**config.mk**
```make
export PLATFORM = ihp-sg13g2
export DESIGN_NAME = div_unit
export DESIGN_NICKNAME = d
export VERILOG_FILES = /design/src/rtl/div_unit_pkg.sv /design/src/rtl/div_unit.sv
export SDC_FILE = /design/constraint.sdc
export NUM_CORES = 1
export LEC_CHECK = 0
export ABC_CLOCK_PERIOD_IN_PS = 2600
export BUFFER_PORTS_ARGS = -buffer_cell sg13g2_buf_2
export CAP_MARGIN = 25
export CORE_UTILIZATION = 50
export CTS_CLUSTER_SIZE = 5
export DETAILED_ROUTE_END_ITERATION = 10
export PLACE_DENSITY_LB_ADDON = 0.25
export SYNTH_ARGS = -nofsm -noshare
export SYNTH_HDL_FRONTEND = slang
export SYNTH_SLANG_ARGS = --single-unit
```
**constraint.sdc**
```tcl
create_clock -name i_clk -period 2.6 [get_ports i_clk]
set_input_delay 0.26 -clock i_clk [delete_from_list [all_inputs] [get_ports i_clk]]
set_output_delay 0.26 -clock i_clk [all_outputs]
set_load 0.01 [all_outputs]
```
**src/rtl/div_unit_pkg.sv**
```systemverilog
// div_unit_pkg: shared op encodings, state enum and sizing for the RV32M divider.
package div_unit_pkg;
  localparam int DIV_XLEN = 32;
  localparam int ITER = DIV_XLEN;
  typedef enum logic [1:0] {DIV = 2'd0, DIVU = 2'd1, REM = 2'd2, REMU = 2'd3} div_op_e;
  typedef enum logic [1:0] {IDLE = 2'd0, BUSY = 2'd1, DONE = 2'd2} div_state_e;
endpackage

```
**src/rtl/div_unit.sv**
```systemverilog
// div_unit: radix-2 restoring RV32M DIV/DIVU/REM/REMU, one quotient bit per cycle.
module div_unit
  import div_unit_pkg::*;
#(
  parameter int XLEN = DIV_XLEN
) (
  input  logic            i_clk,
  input  logic            i_rst_n,
  input  logic            i_valid,
  output logic            o_ready,
  input  logic [1:0]      i_op,
  input  logic [XLEN-1:0] i_A,
  input  logic [XLEN-1:0] i_B,
  input  logic            i_flush,
  output logic            o_valid,
  output logic [XLEN-1:0] o_out
);
  localparam int CW = $clog2(XLEN) + 1;
  div_state_e state;
  logic [XLEN-1:0] quo, rem, dvs;
  logic [CW-1:0] cnt;
  logic rem_sel, neg, spc;
  logic is_signed, a_neg, b_neg, div0, ovf;
  logic [XLEN-1:0] a_mag, b_mag, nquo, nrem, res;
  logic [XLEN:0] sh, diff;
  always_comb begin
    is_signed = ~i_op[0];
    a_neg = is_signed & i_A[XLEN-1];
    b_neg = is_signed & i_B[XLEN-1];
    a_mag = a_neg ? -i_A : i_A;
    b_mag = b_neg ? -i_B : i_B;
    div0 = i_B == '0;
    ovf = is_signed & (i_A == {1'b1, {(XLEN-1){1'b0}}}) & (&i_B);
    sh = {rem, quo[XLEN-1]};
    diff = sh - {1'b0, dvs};
    nrem = spc ? rem : (diff[XLEN] ? sh[XLEN-1:0] : diff[XLEN-1:0]);
    nquo = spc ? quo : {quo[XLEN-2:0], ~diff[XLEN]};
    res = rem_sel ? nrem : nquo;
    res = neg ? -res : res;
  end
  always_ff @(posedge i_clk or negedge i_rst_n) begin
    if (!i_rst_n) begin
      state <= IDLE;
      o_ready <= 1'b1;
      o_valid <= 1'b0;
      o_out <= '0;
      quo <= '0;
      rem <= '0;
      dvs <= '0;
      cnt <= '0;
      rem_sel <= 1'b0;
      neg <= 1'b0;
      spc <= 1'b0;
    end else if (i_flush) begin
      state <= IDLE;
      o_ready <= 1'b1;
      o_valid <= 1'b0;
    end else begin
      case (state)
        IDLE: if (i_valid) begin
          state <= BUSY;
          o_ready <= 1'b0;
          rem_sel <= i_op[1];
          dvs <= b_mag;
          // special cases carry their final result and take a single pass through BUSY
          spc <= div0 | ovf;
          neg <= (div0 | ovf) ? 1'b0 : (i_op[1] ? a_neg : a_neg ^ b_neg);
          cnt <= (div0 | ovf) ? CW'(ITER - 1) : '0;
          quo <= div0 ? '1 : (ovf ? {1'b1, {(XLEN-1){1'b0}}} : a_mag);
          rem <= div0 ? i_A : '0;
        end
        BUSY: begin
          quo <= nquo;
          rem <= nrem;
          cnt <= cnt + CW'(1);
          if (cnt == CW'(ITER - 1)) begin
            state <= DONE;
            o_valid <= 1'b1;
            o_out <= res;
          end
        end
        default: begin
          state <= IDLE;
          o_valid <= 1'b0;
          o_ready <= 1'b1;
        end
      endcase
    end
  end
endmodule
```
==> impl_summary.log, run 1 <==
[metrics] run status: finished, violations left
[metrics] failing checks: fanout limit, setup timing
[metrics] final wirelength: about 60000 um
[metrics] Placer Congestion: around 0.51
[metrics] fraction of layout instances using a drive strength above 1: 0.1303
[metrics] leading post-synthesis cells by cell area: sg13g2_dfrbpq_1 30%, sg13g2_o21ai_1 7.7%, sg13g2_nand2_1 6.6%
[metrics] Synth Instances: around 1800
[metrics] number of max-cap violations: 0
[metrics] GRT Total Usage: 0.1228
[metrics] Max Fclk: between 300 and 400 MHz
[metrics] worst-path fanout max: 8
[metrics] net count after synthesis: 1892
[metrics] Vias per Instance: 6.388
[metrics] row count: 56
[metrics] die extent in x: around 250 um
[metrics] ordered list of cells on the worst path: nand2b_2 -> a221oi_1 -> o21ai_1 -> a21o_2 -> a221oi_1 -> or3_1 -> mux2_2 -> buf_8 -> buf_16 -> buf_8 -> nor2_2 -> xnor2_1 -> a21o_1 -> or4_1 -> buf_1 -> nor4_2 -> mux2_1 -> nand3_1
[metrics] cell area after synthesis: 23250 um2
[metrics] final setup violating endpoints: 29
[metrics] number of DRC violations after detailed routing: 0
[metrics] Avg WL per Cell: approximately 27 um
[metrics] total count of max-transition violations in the final report: 0
[metrics] number of cells traversed by the worst register-to-register path: 18
[metrics] Max clock buf depth: 3
[metrics] master cell of the clock root buffer: sg13g2_buf_8
[metrics] R2R setup slack: -0.31 ns
[metrics] Die ar.: 62820 um2
[metrics] number of tap instances: 0
[metrics] list of most frequent post-synthesis cells: 210 x sg13g2_nand2_1, 197 x sg13g2_o21ai_1, 181 x sg13g2_buf_1
[metrics] Critical Path Sink Type: flip-flop
[metrics] first-pass GRT wire length: a little over 90000 um
[metrics] data required time at the worst endpoint: roughly 2.9 ns
[metrics] number of cells traversed by the worst hold path: 2
[metrics] clock tree sinks: between 100 and 150
[metrics] area share of the largest cell type after synthesis: 0.2971
[metrics] Final nets: approximately 2300
[metrics] number of distinct library cells after synthesis: 37
[metrics] cts bufs inserted: 49
[metrics] min setup slack post-route: -0.3097 ns
[metrics] Boundary Pins: 104
[metrics] remaining global-route overflow: 0
[metrics] post-placement setup slack: -0.2926 ns
[metrics] Seq cells post-synth: around 140
[metrics] RSZ-0062 raised after global routing: yes
[metrics] IR drop worst, VDD: around 9.9 mV
[metrics] sequential fraction of the synthesis area: 0.2971
[metrics] total iterations of the first detailed-routing run: 5
[metrics] pins over their fanout limit: 1
[metrics] Via Count: between 10000 and 15000
[metrics] Power, Total: around 12 mW
[metrics] number of antenna repair diodes: 0
[metrics] max-slew headroom at the worst pin: 0.7965
[metrics] largest net degree at the start of global routing: 17
[metrics] syn avg cell area: between 10 and 15 um2
[metrics] Least-Margin Pin Slew: between 0.5 and 0.6 ns
[metrics] Most used DFF post-synth: sg13g2_dfrbpq_1
[metrics] time the worst path needs with I/O delays and setup: 2.910 ns
[metrics] count of H-tree levels built during CTS: 5
[metrics] area fraction in and, or, nand and nor cells after synthesis: 0.2897
[metrics] clock tree from TritonCTS: done
[metrics] number of antenna violations at the first check in global routing: 0
[metrics] power density over the cells: roughly 430 nW/um2
[metrics] Detail Placement HPWL: 47820 um
[metrics] cell at the slowest stage of the critical path: sg13g2_or4_1
[metrics] type of the worst min-delay path: in2reg
[metrics] share of the synthesized netlist area taken by xor and xnor gates: 0.08116
[metrics] PortBufs: 103
[metrics] initial cell density of the core: 0.5108
[metrics] number of warnings issued by yosys: 1
[metrics] combinational family with the most area after synthesis: simple AND/OR/NAND/NOR gates
[metrics] fill count: 2525
[metrics] Worst path max stage delay: between 0.2 and 0.3 ns
[metrics] Total Neg Setup Slack: -6.310 ns
[metrics] standby leakage power: 1246 nW
[metrics] arrival time of the worst setup path: approximately 3.2 ns
[metrics] library cell with the largest summed area after synthesis: sg13g2_dfrbpq_1
[metrics] kind of start point of the critical path: flip-flop
[metrics] mux cell area share after synthesis: 0.02677
[metrics] final clock period utilization by the worst path: 1.119
[metrics] number of nets with antenna violations after routing: 0
[metrics] number of global-route vias before repair: around 14000
[metrics] DR iter-0 viols: 1061
[metrics] clock slew at the register clock pins of the worst setup and hold paths: 0.03 ns
[metrics] Area Growth Syn to Fin: 20.73%
[metrics] Vert. Die Dim: about 250 um
[metrics] startpoint-to-endpoint class of the critical path: reg2reg
[metrics] number of endpoints with negative hold slack in the final report: 0
[metrics] share of the synthesized area in compound gates (AO/OA/AOI/OAI): 0.1868
[metrics] Core ar.: between 40000 and 50000 um2
[metrics] count leader, synth: sg13g2_nand2_1
[metrics] clock latency of the later-clocked register in the worst-skew pair: ~0.37 ns
[metrics] Final Skew: between 0.009 and 0.01 ns
[cell families (layout without fill, tap and decap cells)]
family | Yosys count | count (layout)
AOI/OAI and AO/OA | 424 | 424
xor gates and xnor gates | 130 | 130
and+or+nand+nor | 742 | 742
buffers and inverters | 354 | 781
DFF | 141 | 141
muxes | 31 | 31
[area by class of cell]
cell class / count / area (um2) / area share
clock buffers: 49 / 1504 / 0.05358
inverters: 102 / 558.8 / 0.01991
multi-input cells: 1327 / 13830 / 0.4928
clock inverters: 13 / 70.76 / 0.002521
repair buffers: 617 / 5189 / 0.1848
flip-flops and latches: 141 / 6916 / 0.2464
[where the power goes]
group / switching, mW / internal (mW) / total, mW
clock: 0.822 / 1.84 / 2.66
combinational: 3.15 / 2.67 / 5.83
sequential: 0.219 / 3.37 / 3.58
[metrics by stage]
step,hold WS (ns),instances,instance area (um2),util
after floorplan,0.2615,1822,23610,-
after global placement,0.2708,2128,25720,0.5651
after detailed placement,0.2760,2128,25720,0.5651
after CTS,0.06643,2220,27610,0.6065
after global routing,0.05996,2249,28070,0.6167
final,0.09770,2249,28070,0.6167
[placed cells by master (no fill, tap or decap), drive strengths merged, types with 11 or more instances in the layout]
cell type	netlist	final
a21o	29	29
a21oi	80	80
a221oi	48	48
a22oi	70	70
and2	25	25
and3	13	13
buf	252	666
dfrbpq	141	141
inv	102	115
mux2	28	28
nand2	210	210
nand2b	46	46
nand3	58	58
nand3b	16	16
nand4	44	44
nor2	137	137
nor2b	40	40
nor3	60	60
nor4	29	29
o21ai	197	197
or2	16	16
or3	11	11
or4	27	27
xnor2	74	74
xor2	56	56
[timing repair]
action | 4_1_cts | 5_1_grt
setup endpoints to repair | 28 | 37
pin swaps | 43 | 52
setup buffers | 30 | 32
hold buffers | 0 | 0
resized for setup | 18 | 30
[metal layers]
layer	routed length (um)	part of all wire	vias to the layer above	track usage
Metal1	-	-	7152	-
Metal2	27390	0.46	6617	0.2800
Metal3	28770	0.48	593	0.2137
Metal4	3460	0.058	4	0.003117
Metal5	22	0.00037	-	0
[critical path, delay by kind of cell, from the launching register on]
family / cells / cell delay [ns]
AO/OA/AOI/OAI: 5 / 0.83
flip-flops: 1 / 0.18
AND/OR/NAND/NOR: 6 / 0.88
buffers and inverters: 4 / 0.35
multiplexers: 2 / 0.44
XOR/XNOR: 1 / 0.11
[registers in the layout, summed over array words and instances, names as in the netlist]
| signal | cells |
|---|---|
| cnt | 6 |
| dvs | 32 |
| neg | 1 |
| o_out | 32 |
| o_ready | 1 |
| o_valid | 1 |
| quo | 32 |
| rem | 32 |
| rem_sel | 1 |
| spc | 1 |
| state | 2 |
[worst paths after layout]
check	from	to
worst max-delay path	quo[31]$_DFFE_PN0P_	o_out[25]$_DFFE_PN0P_
worst min-delay path	i_op[1]	rem_sel$_DFFE_PN0P_
worst max register to register	quo[31]$_DFFE_PN0P_	o_out[25]$_DFFE_PN0P_
worst min register to register	o_out[1]$_DFFE_PN0P_	o_out[1]$_DFFE_PN0P_
max in group asynchronous	i_rst_n	quo[13]$_DFFE_PN0P_
min in group asynchronous	i_rst_n	quo[30]$_DFFE_PN0P_
Power figures use the tool's default switching activity.
==> run 2, diff against run 1 <==
--- a/config.mk
+++ b/config.mk
@@ -5,7 +5,7 @@
 export SDC_FILE = /design/constraint.sdc
 export NUM_CORES = 1
 export LEC_CHECK = 0
-export ABC_CLOCK_PERIOD_IN_PS = 2600
+export ABC_CLOCK_PERIOD_IN_PS = 3200
 export BUFFER_PORTS_ARGS = -buffer_cell sg13g2_buf_2
 export CAP_MARGIN = 25
 export CORE_UTILIZATION = 50
==> constraint.sdc (replaced) <==
create_clock -name i_clk -period 3.2 [get_ports i_clk]
set_input_delay 0.32 -clock i_clk [delete_from_list [all_inputs] [get_ports i_clk]]
set_output_delay 0.32 -clock i_clk [all_outputs]
set_load 0.01 [all_outputs]
==> impl_summary.log, run 2 (synthesized netlist as in run 1, its figures left out) <==
[metrics] run status: finished, violations left
[metrics] failing checks: fanout limit
[metrics] cts bufs inserted: just under 50
[metrics] Placer Congestion: around 0.5
[metrics] worst reg2reg startpoint: rem[6]$_DFFE_PN0P_
[metrics] most common cell after layout, fill and taps aside: sg13g2_buf_1
[metrics] count of H-tree levels built during CTS: 5
[metrics] Least-Margin Pin Slew: about 0.50 ns
[metrics] source of the critical timing path: rem[6]$_DFFE_PN0P_
[metrics] Metal4 wire length: 3190 um
[metrics] standby leakage power: 1381 nW
[metrics] largest net degree at the start of global routing: 17
[metrics] Critical Path Sink: o_out[31]$_DFFE_PN0P_
[metrics] final clock period utilization by the worst path: 0.9495
[metrics] Area Growth Syn to Fin: 9.840%
[metrics] total iterations of the first detailed-routing run: 7
[metrics] number of nets with antenna violations after routing: 0
[metrics] combinational share of power: 0.423
[metrics] Detail Placement HPWL: 45550 um
[metrics] DR iter-0 viols: approximately 890
[metrics] final setup violating endpoints: 0
[metrics] power density over the cells: about 350 nW/um2
[metrics] PortBufs: approximately 100
[metrics] startpoint-to-endpoint class of the critical path: reg2reg
[metrics] number of antenna violations at the first check in global routing: 0
[metrics] Net Sw Frac: 0.3545
[metrics] proportion of power drawn by flip-flops and latches: 0.335
[metrics] fraction of layout instances using a drive strength above 1: 0.1102
[metrics] master cell of the clock root buffer: sg13g2_buf_8
[metrics] data required time at the worst endpoint: 3.43 ns
[metrics] number of tap instances: 0
[metrics] number of endpoints with negative hold slack in the final report: 0
[metrics] Critical Path Sink Type: flip-flop
[metrics] Final Skew: approximately 0.0094 ns
[metrics] Vert. Die Dim: 250.6 um
[metrics] Via Count: 13280
[metrics] initial cell density of the core: 0.5108
[metrics] Max clock buf depth: 3
[metrics] total count of max-transition violations in the final report: 0
[metrics] number of cells traversed by the worst register-to-register path: 15
[metrics] Final nets: a little over 2000
[metrics] clock latency of the later-clocked register in the worst-skew pair: 0.38 ns
[metrics] pins over their fanout limit: 1
[metrics] row count: 56
[metrics] first-pass GRT wire length: about 86000 um
[metrics] number of DRC violations after detailed routing: 0
[metrics] quantity of hold-fixing buffers added after cts: 0
[metrics] number of antenna repair diodes: 0
[metrics] time the worst path needs with I/O delays and setup: roughly 3.0 ns
[metrics] clock tree from TritonCTS: done
[metrics] clock tree sinks: 141
[metrics] Core ar.: 45520 um2
[metrics] GRT Total Usage: 0.1169
[metrics] switching power: 3.181 mW
[metrics] clock slew at the register clock pins of the worst setup and hold paths: ~0.02 ns
[metrics] Routed Metal3 length: ~27000 um
[metrics] Min Hold Slack: 0.1515 ns
[metrics] max-slew headroom at the worst pin: 0.8002
[metrics] Avg WL per Cell: between 20 and 30 um
[metrics] kind of start point of the critical path: flip-flop
[metrics] Int Pwr: about 5.8 mW
[metrics] core occupancy in the finished layout: 0.5611
[metrics] arrival time of the worst setup path: around 3.3 ns
[metrics] clock network fraction of total power: 0.242
[metrics] top library cells by usage in the layout, fill and taps aside: 217 x sg13g2_buf_1, 210 x sg13g2_nand2_1, 197 x sg13g2_o21ai_1, 134 x sg13g2_nor2_1, 134 x sg13g2_dfrbpq_1
[metrics] final wirelength: about 56000 um
[metrics] number of global-route vias before repair: between 10000 and 15000
[metrics] Boundary Pins: around 100
[metrics] number of max-cap violations: 0
[metrics] type of the worst min-delay path: in2reg
[metrics] R2R setup slack: around 0.16 ns
[metrics] Max Fclk: around 330 MHz
[metrics] Vias per Instance: about 6.7
[metrics] Die ar.: 62820 um2
[metrics] worst-path fanout max: 7
[metrics] remaining global-route overflow: 0
[metrics] die extent in x: 250.6 um
[metrics] IR drop worst, VDD: roughly 8.5 mV
[metrics] sum of routed wire segments on Metal2: around 26000 um
[metrics] R2R Path End: o_out[31]$_DFFE_PN0P_
## run 2: per-stage QoR
stage                     std cells  setup TNS (ns)  power (mW)  instance area (um2)  worst slack [ns]
after floorplan                1822               0       5.705                23250            0.2913
after global placement         1903               0       6.535                23790            0.1194
after detailed placement       1903               0       6.615                23790          0.005197
after CTS                      1965               0       8.796                25360           0.09645
after global routing           1978        -0.01219       9.419                25540         -0.008655
final                          1978               0       8.973                25540            0.1618
## run 2: cell type report
type                       instances  area (um2)
clock buffer                      49        1504
sequential                       141        6920
timing repair buffer             346        2845
clock inverter                    13       70.76
fill                            2628       19980
multi-input combinational       1327       13630
inverter                         102       566.1
## run 2: worst min-delay path by stage
stage          cells after the start  slack, ns              endpoint                 start
2_1_floorplan                      2       0.26   o_ready$_DFFE_PN1P_   o_ready$_DFFE_PN1P_
3_3_place_gp                       2       0.27  o_out[9]$_DFFE_PN0P_  o_out[9]$_DFFE_PN0P_
3_5_place_dp                       2       0.27  o_out[8]$_DFFE_PN0P_  o_out[8]$_DFFE_PN0P_
4_1_cts                            3       0.13    rem[3]$_DFFE_PN0P_                i_A[3]
5_1_grt                            3       0.13    rem[3]$_DFFE_PN0P_                i_A[3]
6_report                           3       0.15    rem[3]$_DFFE_PN0P_                i_A[3]
## run 2: power by group through the flow
stage / sequential (mW) / combinational (mW) / clock (mW)
after floorplan: 2.80 / 2.91 / 0
after global placement: 3.00 / 3.54 / 0
after detailed placement: 3.00 / 3.61 / 0
after CTS: 2.99 / 3.63 / 2.18
after global routing: 3.03 / 4.11 / 2.27
final: 3.00 / 3.80 / 2.17
## run 2: worst max-delay path, stage by stage, from the launching register on
cell and delay (ns):
sg13g2_dfrbpq_1 0.24, sg13g2_inv_4 0.07, sg13g2_a221oi_1 0.13, sg13g2_or4_1 0.21
sg13g2_a21o_1 0.12, sg13g2_a221oi_1 0.28, sg13g2_or3_1 0.23, sg13g2_mux2_2 0.26
sg13g2_buf_2 0.15, sg13g2_o21ai_1 0.15, sg13g2_mux2_1 0.20, sg13g2_and4_1 0.18
sg13g2_nand4_1 0.17, sg13g2_nor4_2 0.25, sg13g2_a21o_1 0.16, sg13g2_nand4_1 0.11
## run 2: per-layer routing
layer / up-vias / part of all wire / global-route usage
Metal1: 6624 / - / -
Metal2: 6132 / 0.46 / 0.2660
Metal3: 505 / 0.48 / 0.2027
Metal4: 15 / 0.057 / 0.004294
Metal5: - / 0.0015 / 0.00005576
## run 2: repair_timing
item	4_1_cts	5_1_grt
endpoints found under the setup margin	0	23
hold endpoints to repair	0	0
resized for setup	0	22
setup buffers	0	14
==> run 3, diff against run 2 <==
--- a/config.mk
+++ b/config.mk
@@ -5,6 +5,7 @@
 export SDC_FILE = /design/constraint.sdc
 export NUM_CORES = 1
 export LEC_CHECK = 0
+export ABC_AREA = 1
 export ABC_CLOCK_PERIOD_IN_PS = 3200
 export BUFFER_PORTS_ARGS = -buffer_cell sg13g2_buf_2
 export CAP_MARGIN = 25
==> impl_summary.log, run 3 <==
[metrics] startpoint-to-endpoint class of the critical path: reg2reg
[metrics] arrival time of the worst setup path: roughly 5.1 ns
[metrics] net count after synthesis: 1541
[metrics] cts bufs inserted: a little under 50
[metrics] cell area after synthesis: about 19000 um2
[metrics] time the worst path needs with I/O delays and setup: 4.787 ns
[metrics] number of tap instances: 0
[metrics] number of endpoints with negative hold slack in the final report: 0
[metrics] kind of start point of the critical path: flip-flop
[metrics] Min Hold Slack: approximately 0.16 ns
[metrics] number of nets with antenna violations after routing: 0
[metrics] GRT Total Usage: 0.1327
[metrics] number of DRC violations after detailed routing: 0
[metrics] Detail Placement HPWL: roughly 35000 um
[metrics] Via Count: ~13000
[metrics] row count: 50
[metrics] area used by sequential logic in the layout: ~7000 um2
[metrics] max-slew headroom at the worst pin: 0.8238
[metrics] Synth Instances: 1471
[metrics] data required time at the worst endpoint: between 3 and 4 ns
[metrics] Power, Total: between 8 and 9 mW
[metrics] Placer Congestion: just over 0.5
[metrics] syn avg cell area: roughly 13 um2
[metrics] initial cell density of the core: 0.5100
[metrics] Avg WL per Cell: around 25 um
[metrics] number of antenna repair diodes: 0
[metrics] Final Skew: 0.01157 ns
[metrics] fill count: around 1600
[metrics] number of max-cap violations: 0
[metrics] min setup slack post-route: -1.587 ns
[metrics] first-pass GRT wire length: 80470 um
[metrics] power density over the cells: about 320 nW/um2
[metrics] largest net degree at the start of global routing: 17
[metrics] worst-path fanout max: 6
[metrics] top library cells by usage in the layout, fill and taps aside: 543 x sg13g2_buf_1, 194 x sg13g2_nand2_1, 154 x sg13g2_nor2_1, 138 x sg13g2_dfrbpq_1, 135 x sg13g2_inv_1
[metrics] total count of max-transition violations in the final report: 0
[metrics] final clock period utilization by the worst path: 1.496
[metrics] most common cell after layout, fill and taps aside: sg13g2_buf_1
[metrics] Max clock buf depth: 3
[metrics] Critical Path Sink Type: flip-flop
[metrics] die extent in x: roughly 230 um
[metrics] DR iter-0 viols: around 1200
[metrics] Die ar.: between 50000 and 60000 um2
[metrics] number of warnings issued by yosys: 1
[metrics] Crit path top cell by count: sg13g2_nand2_2
[metrics] Seq cells post-synth: 141
[metrics] Final nets: 2226
[metrics] number of global-route vias before repair: between 10000 and 15000
[metrics] final wirelength: ~54000 um
[metrics] Area Growth Syn to Fin: 42.05%
[metrics] type of the worst min-delay path: in2reg
[metrics] Worst path max stage delay: ~0.25 ns
[metrics] remaining global-route overflow: 0
[metrics] Least-Margin Pin Slew: 0.4419 ns
[metrics] final setup violating endpoints: 66
[metrics] Boundary Pins: approximately 100
[metrics] clock slew at the register clock pins of the worst setup and hold paths: ~0.030 ns
[metrics] Core ar.: roughly 36000 um2
[metrics] master cell of the clock root buffer: sg13g2_buf_8
[metrics] number of distinct library cells after synthesis: 30
[metrics] list of most frequent post-synthesis cells: 240 x sg13g2_nand2_1, 180 x sg13g2_nor2_1, 145 x sg13g2_inv_1
[metrics] Vias per Instance: a little over 6
[metrics] total iterations of the first detailed-routing run: 5
[metrics] area share of the largest cell type after synthesis: 0.3733
[metrics] number of antenna violations at the first check in global routing: 0
[metrics] clock latency of the later-clocked register in the worst-skew pair: between 0.3 and 0.4 ns
[metrics] number of cells after detailed placement: between 1500 and 2000
[metrics] count leader, synth: sg13g2_nand2_1
[metrics] count of non-filler cells in the finished layout: ~2200
[metrics] PortBufs: a little over 100
[metrics] failing checks: fanout limit, setup timing
[metrics] count of H-tree levels built during CTS: 5
[metrics] run status: finished, violations left
[metrics] Max Fclk: 208.9 MHz
[metrics] pins over their fanout limit: 1
[metrics] clock tree sinks: 141
[metrics] RSZ-0062 raised after global routing: yes
[metrics] library cell with the largest summed area after synthesis: sg13g2_dfrbpq_1
[metrics] leading post-synthesis cells by cell area: sg13g2_dfrbpq_1 37%, sg13g2_nand2_1 9.4%, sg13g2_nor2_1 7.1%
[metrics] sequential fraction of the synthesis area: 0.3733
[metrics] area of the multi-input gates: ~11000 um2
[metrics] cell at the slowest stage of the critical path: sg13g2_a221oi_1
[metrics] clock tree from TritonCTS: done
[metrics] fraction of layout instances using a drive strength above 1: 0.1721
[metrics] Vert. Die Dim: approximately 230 um
[metrics] Most used DFF post-synth: sg13g2_dfrbpq_1
[metrics] IR drop worst, VDD: 12.15 mV
[metrics] standby leakage power: about 840 nW
-- run 3: changes by cell type in the layout (fill, tap and decap cells not counted), sizes merged, moves of 27 or more --
| cell | previous run | this run |
|---|---|---|
| nor3 | 60 | 23 |
| buf | 395 | 757 |
| a21oi | 80 | 136 |
| inv | 115 | 160 |
| a221oi | 48 | 8 |
| nand2 | 210 | 261 |
| o21ai | 197 | 130 |
| nand4 | 44 | 13 |
| nor2b | 40 | 13 |
| or4 | 27 | 0 |
| nor2 | 137 | 183 |
-- run 3: stage by stage --
stage,setup WS [ns],cell area [um2],setup TNS (ns),utilization
6_report,-1.587,26290,-50.82,0.7244
5_1_grt,-1.782,26290,-68.41,0.7244
4_1_cts,-0.7814,25390,-17.30,0.6997
3_5_place_dp,-0.8315,21750,-40.95,0.5995
3_3_place_gp,-0.6859,21750,-33.84,0.5995
2_1_floorplan,-0.6129,18610,-9.045,-
-- run 3: routing by layer --
metal,vias to the layer above,track usage,routed length [um]
Metal2,5875,0.3267,25700
Metal5,-,0,74
Metal1,6341,-,-
Metal4,14,0.02360,5945
Metal3,851,0.1964,22050
-- run 3: cell type report --
class,count,share of cell area
repair buffers,708,0.2387
inverters,147,0.03327
clock inverters,13,0.002692
clock buffers,49,0.05722
flip-flops and latches,141,0.2630
multi-input cells,1109,0.4051
-- run 3: report_power, final --
group,internal (mW),switching [mW],total [mW]
Sequential,2.73,0.161,2.89
Combinational,1.49,1.75,3.24
Clock,1.49,0.678,2.17
Total,5.71,2.59,8.30
-- run 3: worst paths after layout --
| check | startpoint | endpoint | slack [ns] | depth (start not counted) |
|---|---|---|---|---|
| min in group asynchronous | i_rst_n | dvs[19]$_DFFE_PN0P_ | 0.19 | 1 |
| setup / recovery | dvs[1]$_DFFE_PN0P_ | o_out[31]$_DFFE_PN0P_ | -1.59 | 48 |
| setup reg to reg | dvs[1]$_DFFE_PN0P_ | o_out[31]$_DFFE_PN0P_ | -1.59 | 48 |
| hold reg to reg | state[0]$_DFFE_PN0P_ | state[0]$_DFFE_PN0P_ | 0.30 | 1 |
| hold / removal | i_B[31] | dvs[31]$_DFFE_PN0P_ | 0.16 | 3 |
| max in group asynchronous | i_rst_n | quo[0]$_DFFE_PN0P_ | 2.11 | 5 |
-- run 3: worst max-delay path: cells and delay by family (launching register included) --
family	cells	cell delay, ns
buf+inv	6	0.61
simple gates	39	3.30
compound gates	3	0.58
flops	1	0.18
-- run 3: what timing repair did --
item                                    4_1_cts  5_1_grt
setup buffers                               257       78
pin swaps                                    21       77
hold buffers                                  0        0
resized for setup                            53      166
endpoints found under the setup margin       60      104
-- run 3: logic make-up (layout without fill, tap and decap cells) --
kind of cell / count (synthesis) / after routing / synth area share
simple gates: 653 / 653 / 0.2857
compound gates: 353 / 353 / 0.1844
buf+inv: 221 / 917 / 0.07502
flops: 141 / 141 / 0.3733
xor+xnor: 99 / 99 / 0.07767
mux: 4 / 4 / 0.003923
